===== src/rtl/gemm_instr_fifo_if.sv =====
// Handshake bundle between the GEMM FU (master) and the instruction FIFO (slave).
interface gemm_instr_fifo_if #(
    parameter int unsigned DEPTH   = 8,
    parameter int unsigned ENTRY_W = 17
);
    localparam int unsigned CNT_W = $clog2(DEPTH) + 1;

    logic               push;
    logic [ENTRY_W-1:0] push_data;
    logic               flush;
    logic               out_ready;
    logic               out_valid;
    logic [ENTRY_W-1:0] out_data;
    logic               full;
    logic               almost_full;
    logic [CNT_W-1:0]   count;
    logic               overflow;

    modport master (
        output push, push_data, flush, out_ready,
        input  out_valid, out_data, full, almost_full, count, overflow
    );

    modport slave (
        input  push, push_data, flush, out_ready,
        output out_valid, out_data, full, almost_full, count, overflow
    );
endinterface


===== src/rtl/gemm_instr_fifo.sv =====
// GEMM instruction FIFO: first-word-fall-through buffer of {new_weight, rd, rs3, rs2, rs1}
// packets between the GEMM FU and the systolic-array controller, with sticky overflow.
module gemm_instr_fifo #(
    parameter int unsigned DEPTH    = 8,
    parameter int unsigned MAT_W    = 4,
    parameter int unsigned ENTRY_W  = 1 + 4 * MAT_W,
    parameter int unsigned AF_LEVEL = DEPTH - 2
) (
    input  logic             CLK,
    input  logic             RST,
    gemm_instr_fifo_if.slave bus
);
    localparam int unsigned PTR_W = $clog2(DEPTH);
    localparam int unsigned CNT_W = PTR_W + 1;

    logic [ENTRY_W-1:0] mem_q [DEPTH];
    logic [PTR_W-1:0]   wptr_q;
    logic [PTR_W-1:0]   rptr_q;
    logic [CNT_W-1:0]   count_q;
    logic               overflow_q;

    logic full_c;
    logic pop_fire_c;
    logic push_ok_c;

    // Handshake qualifiers; all derived from registered count, so out_ready never reaches full/count.
    always_comb begin
        full_c     = (count_q == CNT_W'(DEPTH));
        pop_fire_c = (count_q != '0) & bus.out_ready;
        push_ok_c  = bus.push & (~full_c | pop_fire_c);
    end

    // Storage, pointers, occupancy and sticky overflow; flush outranks push and pop.
    always_ff @(posedge CLK or posedge RST) begin
        if (RST) begin
            for (int i = 0; i < int'(DEPTH); i++) begin
                mem_q[i] <= '0;
            end
            wptr_q     <= '0;
            rptr_q     <= '0;
            count_q    <= '0;
            overflow_q <= 1'b0;
        end else if (bus.flush) begin
            wptr_q  <= '0;
            rptr_q  <= '0;
            count_q <= '0;
        end else begin
            if (push_ok_c) begin
                mem_q[wptr_q] <= bus.push_data;
                wptr_q        <= wptr_q + PTR_W'(1);
            end
            if (pop_fire_c) begin
                rptr_q <= rptr_q + PTR_W'(1);
            end
            if (bus.push && !push_ok_c) begin
                overflow_q <= 1'b1;
            end
            case ({push_ok_c, pop_fire_c})
                2'b10:   count_q <= count_q + CNT_W'(1);
                2'b01:   count_q <= count_q - CNT_W'(1);
                default: count_q <= count_q;
            endcase
        end
    end

    // Head of queue falls through; status flags decode the count register.
    always_comb begin
        bus.out_valid   = (count_q != '0);
        bus.out_data    = mem_q[rptr_q];
        bus.full        = full_c;
        bus.almost_full = (count_q >= CNT_W'(AF_LEVEL));
        bus.count       = count_q;
        bus.overflow    = overflow_q;
    end
endmodule


===== src/flat_wrapper.sv =====
// flat-port wrapper written by rule: the top's interface ports become plain ports
module gemm_instr_fifo_flat 
#(
    parameter int unsigned DEPTH    = 8,
    parameter int unsigned MAT_W    = 4,
    parameter int unsigned ENTRY_W  = 1 + 4 * MAT_W,
    parameter int unsigned AF_LEVEL = DEPTH - 2
)
  (CLK, RST, bus_push, bus_push_data, bus_flush, bus_out_ready, bus_out_valid, bus_out_data, bus_full, bus_almost_full, bus_count, bus_overflow);
  gemm_instr_fifo_if #(.DEPTH(DEPTH), .ENTRY_W(ENTRY_W)) bus_i ();
  input  logic CLK;
  input  logic RST;
  input wire logic [$bits(bus_i.push)-1:0] bus_push;
  input wire logic [$bits(bus_i.push_data)-1:0] bus_push_data;
  input wire logic [$bits(bus_i.flush)-1:0] bus_flush;
  input wire logic [$bits(bus_i.out_ready)-1:0] bus_out_ready;
  output wire logic [$bits(bus_i.out_valid)-1:0] bus_out_valid;
  output wire logic [$bits(bus_i.out_data)-1:0] bus_out_data;
  output wire logic [$bits(bus_i.full)-1:0] bus_full;
  output wire logic [$bits(bus_i.almost_full)-1:0] bus_almost_full;
  output wire logic [$bits(bus_i.count)-1:0] bus_count;
  output wire logic [$bits(bus_i.overflow)-1:0] bus_overflow;
  assign bus_i.push = bus_push;
  assign bus_i.push_data = bus_push_data;
  assign bus_i.flush = bus_flush;
  assign bus_i.out_ready = bus_out_ready;
  assign bus_out_valid = bus_i.out_valid;
  assign bus_out_data = bus_i.out_data;
  assign bus_full = bus_i.full;
  assign bus_almost_full = bus_i.almost_full;
  assign bus_count = bus_i.count;
  assign bus_overflow = bus_i.overflow;
  gemm_instr_fifo #(.DEPTH(DEPTH), .MAT_W(MAT_W), .ENTRY_W(ENTRY_W), .AF_LEVEL(AF_LEVEL)) u_core (.CLK(CLK), .RST(RST), .bus(bus_i));
endmodule

===== config.mk =====
export PLATFORM = ihp-sg13g2
export DESIGN_NAME = gemm_instr_fifo_flat
export DESIGN_NICKNAME = d
export VERILOG_FILES = /design/src/rtl/gemm_instr_fifo_if.sv /design/src/rtl/gemm_instr_fifo.sv /design/src/flat_wrapper.sv
export SDC_FILE = /design/constraint.sdc
export NUM_CORES = 1
export LEC_CHECK = 0
export BUFFER_PORTS_ARGS = -buffer_cell sg13g2_buf_2
export CORE_ASPECT_RATIO = 0.9
export CORE_UTILIZATION = 60
export DETAILED_ROUTE_END_ITERATION = 10
export PLACE_DENSITY = 0.82
export SETUP_SLACK_MARGIN = 0.1
export SLEW_MARGIN = 20
export SYNTH_ARGS = -nofsm -noshare
export SYNTH_HDL_FRONTEND = slang
export SYNTH_SLANG_ARGS = --single-unit

===== constraint.sdc =====
create_clock -name CLK -period 3.1 [get_ports CLK]
set_input_delay 0.155 -clock CLK [delete_from_list [all_inputs] [get_ports CLK]]
set_output_delay 0.155 -clock CLK [all_outputs]
set_load 0.1 [all_outputs]

==> impl_metrics.toml <==
[outcome]
outcome = "complete, but fails checks"
violations = "max-fanout violations"

[finish]
drive_above_1_share = 0.2017
antenna_cells = 0
final_cell_mix = "dfrbpq_1 (147), mux2_1 (136), buf_1 (59), buf_2 (46), mux4_1 (34)"
fin_cells = 575
mostFrequentLayoutCell = "dfrbpq_1"
area_growth_pct = 12.47
nets = 586

[run]
max_cap_viol_count = 0

[power_and_ir_drop]
vdd_drop_max_uv = 3283
p_sw_uw = 1201
power.density_mw_per_mm2 = 419.7
power_frac_seq = 0.505
internal_power_uw = 4863
combPwrFrac = 0.131
p_clk_frac = 0.364
p_sw_frac = 0.1981
cellLeakagePower_uw = 0.5274

[worst_setup_path]
critPathMaxFanout = 8
cp_num_buf_inv = 3
path_delay_family = "buffers and inverters"
critPathRequiredTime_ns = 2.94
critPathMaxStageDelay_ns = 0.36
crit_type = "reg2out"
timing.critical_path.to_type = "primary output"
cpMostUsedCell = "buf_1"
critPathArrivalTime_ns = 1.84
slowest_stage = "buf_1"
cp-start-kind = "register"
crit_chain = "buf_1, buf_1, mux4_1, mux2_1, buf_2"
r2r_slack_ns = 1.51

[timing]
hold_violations = 0
finalSetupTns_ns = 0
fin_crit_ns = 1.999
fin_crit_sh = 0.6448
setup_violations = 0
finClkSkew_ns = 0.005730
drv_fanout = 1
clock.fmax_ghz = 0.5003
rsz0062_at_grt = "no"
slew_viol_final = 0
slew_headroom = 0.8251
tightest_slew_ns = 0.4387

[die]
core_mm2 = 0.02090
die_h_um = 173.8
rows = 36
nWellTaps = 0
die_w_um = 189.2
initial_utilization = 0.6147
io_pins = 47
dieArea_mm2 = 0.03289

[clocking]
cts.sink_count = 147
path_clk_slew_ns = 0.02
clockBufferDepth = 3
tritoncts = "built"
clk_latency_ns = 0.37
cts_root_buffer = "buf_8"
postCtsSetupRepairBufs = 0
cts_buffers = 49
cts_max_level = 5
cts_resized = 0

[yosys]
avgSynthCellArea_um2 = 27.87
yosysWarningCount = 1
synth_area_mm2 = 0.01285
ys_ff_latch = 147
netlist.area_leader.share = 0.5605
syn_inst = 461
ys_seq_area_frac = 0.5605
ys_top_cells_by_area = "dfrbpq_1 (56%), mux2_1 (19%), mux4_1 (10%), mux2_2 (2.6%), buf_8 (2.6%)"
ys_types = 30
syn_nets = 483
yosysTopAreaCell = "dfrbpq_1"

[routing]
vias = 4037
remaining_drc_errors = 0
ant_nets = 0
routed_wl_um = 20130
wl_per_cell_um = 35.01
first_iter_violations = 164
via_per_inst = 7.021
drtPass1Iterations = 5

[worst_hold_path]
hp-class = "in2reg"

[placement]
hpwl_um = 13820
dp_cells = 512
routabilityCongestion = 0.4785
io_buffers = 46

[global_route]
grt_pass1_wl_um = 32030
grt_max_degree = 17
antenna_found_initial = 0
track_usage = 0.08479
grt_pass1_vias = 4518
grt_overflow = 0
==> Yosys cell counts, drive strengths merged <==
cell and number:
nor4 3, nor2 9, nand3b 2, a21oi 5, or2 1, nand3 4
mux2 153, o21ai 8, or4 1, nand2b 6, and2 3, dfrbpq 147
xor2 5, mux4 34, buf 54, xnor2 1, inv 5, nand4 1
nand2 6, a221oi 3, nor2b 3, or3 3, nor3 4
==> sequential cells by signal (all words and copies together) (netlist names) <==
signal and flops:
u_core.wptr_q 3, u_core.bus.count 4, u_core.bus.overflow 1, u_core.mem_q 136
u_core.rptr_q 3
==> tightest hold or removal path: cells and delay by family <==
family	cells	cell delay, ns
buf+inv	1	0.10
simple gates	1	0.04
compound gates	1	0.06
==> timing repair <==
item | CTS | global route
endpoints found under the hold margin | 2 | 0
setup endpoints to repair | 0 | 0
hold buffers | 1 | 0
==> stage by stage <==
step	total power [µW]	setup slack [ns]	util	hold WS [ns]	cell area [µm²]
5_1_grt	6235	0.9981	0.6913	0.01001	14450
4_1_cts	6082	1.068	0.6913	0.007921	14450
2_1_floorplan	3744	0.2311	-	0.2985	12850
3_3_place_gp	3855	1.529	0.6152	0.2820	12860
3_5_place_dp	3875	1.466	0.6152	0.2797	12860
6_report	6065	1.101	0.6913	0.03209	14450
==> final cells by class <==
cell class / instances / area [µm²]
sequential: 147 / 7201
clock buffer: 49 / 1504
timing repair buffer: 106 / 861.8
multi-input combinational: 255 / 4785
fill: 840 / 6452
clock inverter: 13 / 70.76
inverter: 5 / 27.22
==> per-layer routing <==
metal	routed length, µm	global-route usage	vias up
Metal1	-	-	2053
Metal4	193	0.0005399	0
Metal3	9141	0.1374	49
Metal5	0	0	-
Metal2	10800	0.2088	1935
==> worst paths after layout <==
check,from,depth (start not counted),end
worst max-delay path,u_core.rptr_q[0]$_DFFE_PP0P_,5,bus_out_data[8]
worst min-delay path,bus_push,3,u_core.bus.count[0]$_DFFE_PP0P_
worst max register to register,u_core.bus.count[2]$_DFFE_PP0P_,6,u_core.mem_q[12]$_DFFE_PP0P_
worst min register to register,u_core.bus.overflow$_DFFE_PP0P_,2,u_core.bus.overflow$_DFFE_PP0P_
max in group asynchronous,RST,6,u_core.mem_q[62]$_DFFE_PP0P_
min in group asynchronous,RST,2,u_core.mem_q[68]$_DFFE_PP0P_
==> power groups by stage <==
stage | combinational (µW) | clock (µW) | sequential [µW]
5_1_grt | 839 | 2310 | 3080
4_1_cts | 801 | 2220 | 3070
3_3_place_gp | 781 | 0 | 3070
6_report | 795 | 2210 | 3060
3_5_place_dp | 793 | 0 | 3080
2_1_floorplan | 679 | 0 | 3060
==> logic make-up (layout without fill, tap and decap cells) <==
family | Yosys count | count (layout) | synth area share
xor gates and xnor gates | 6 | 6 | 0.006779
AOI/OAI and AO/OA | 16 | 16 | 0.01257
DFF | 147 | 147 | 0.5605
and+or+nand+nor | 46 | 46 | 0.03375
muxes | 187 | 187 | 0.3193
buffers and inverters | 59 | 173 | 0.06708
Power figures use the tool's default switching activity.
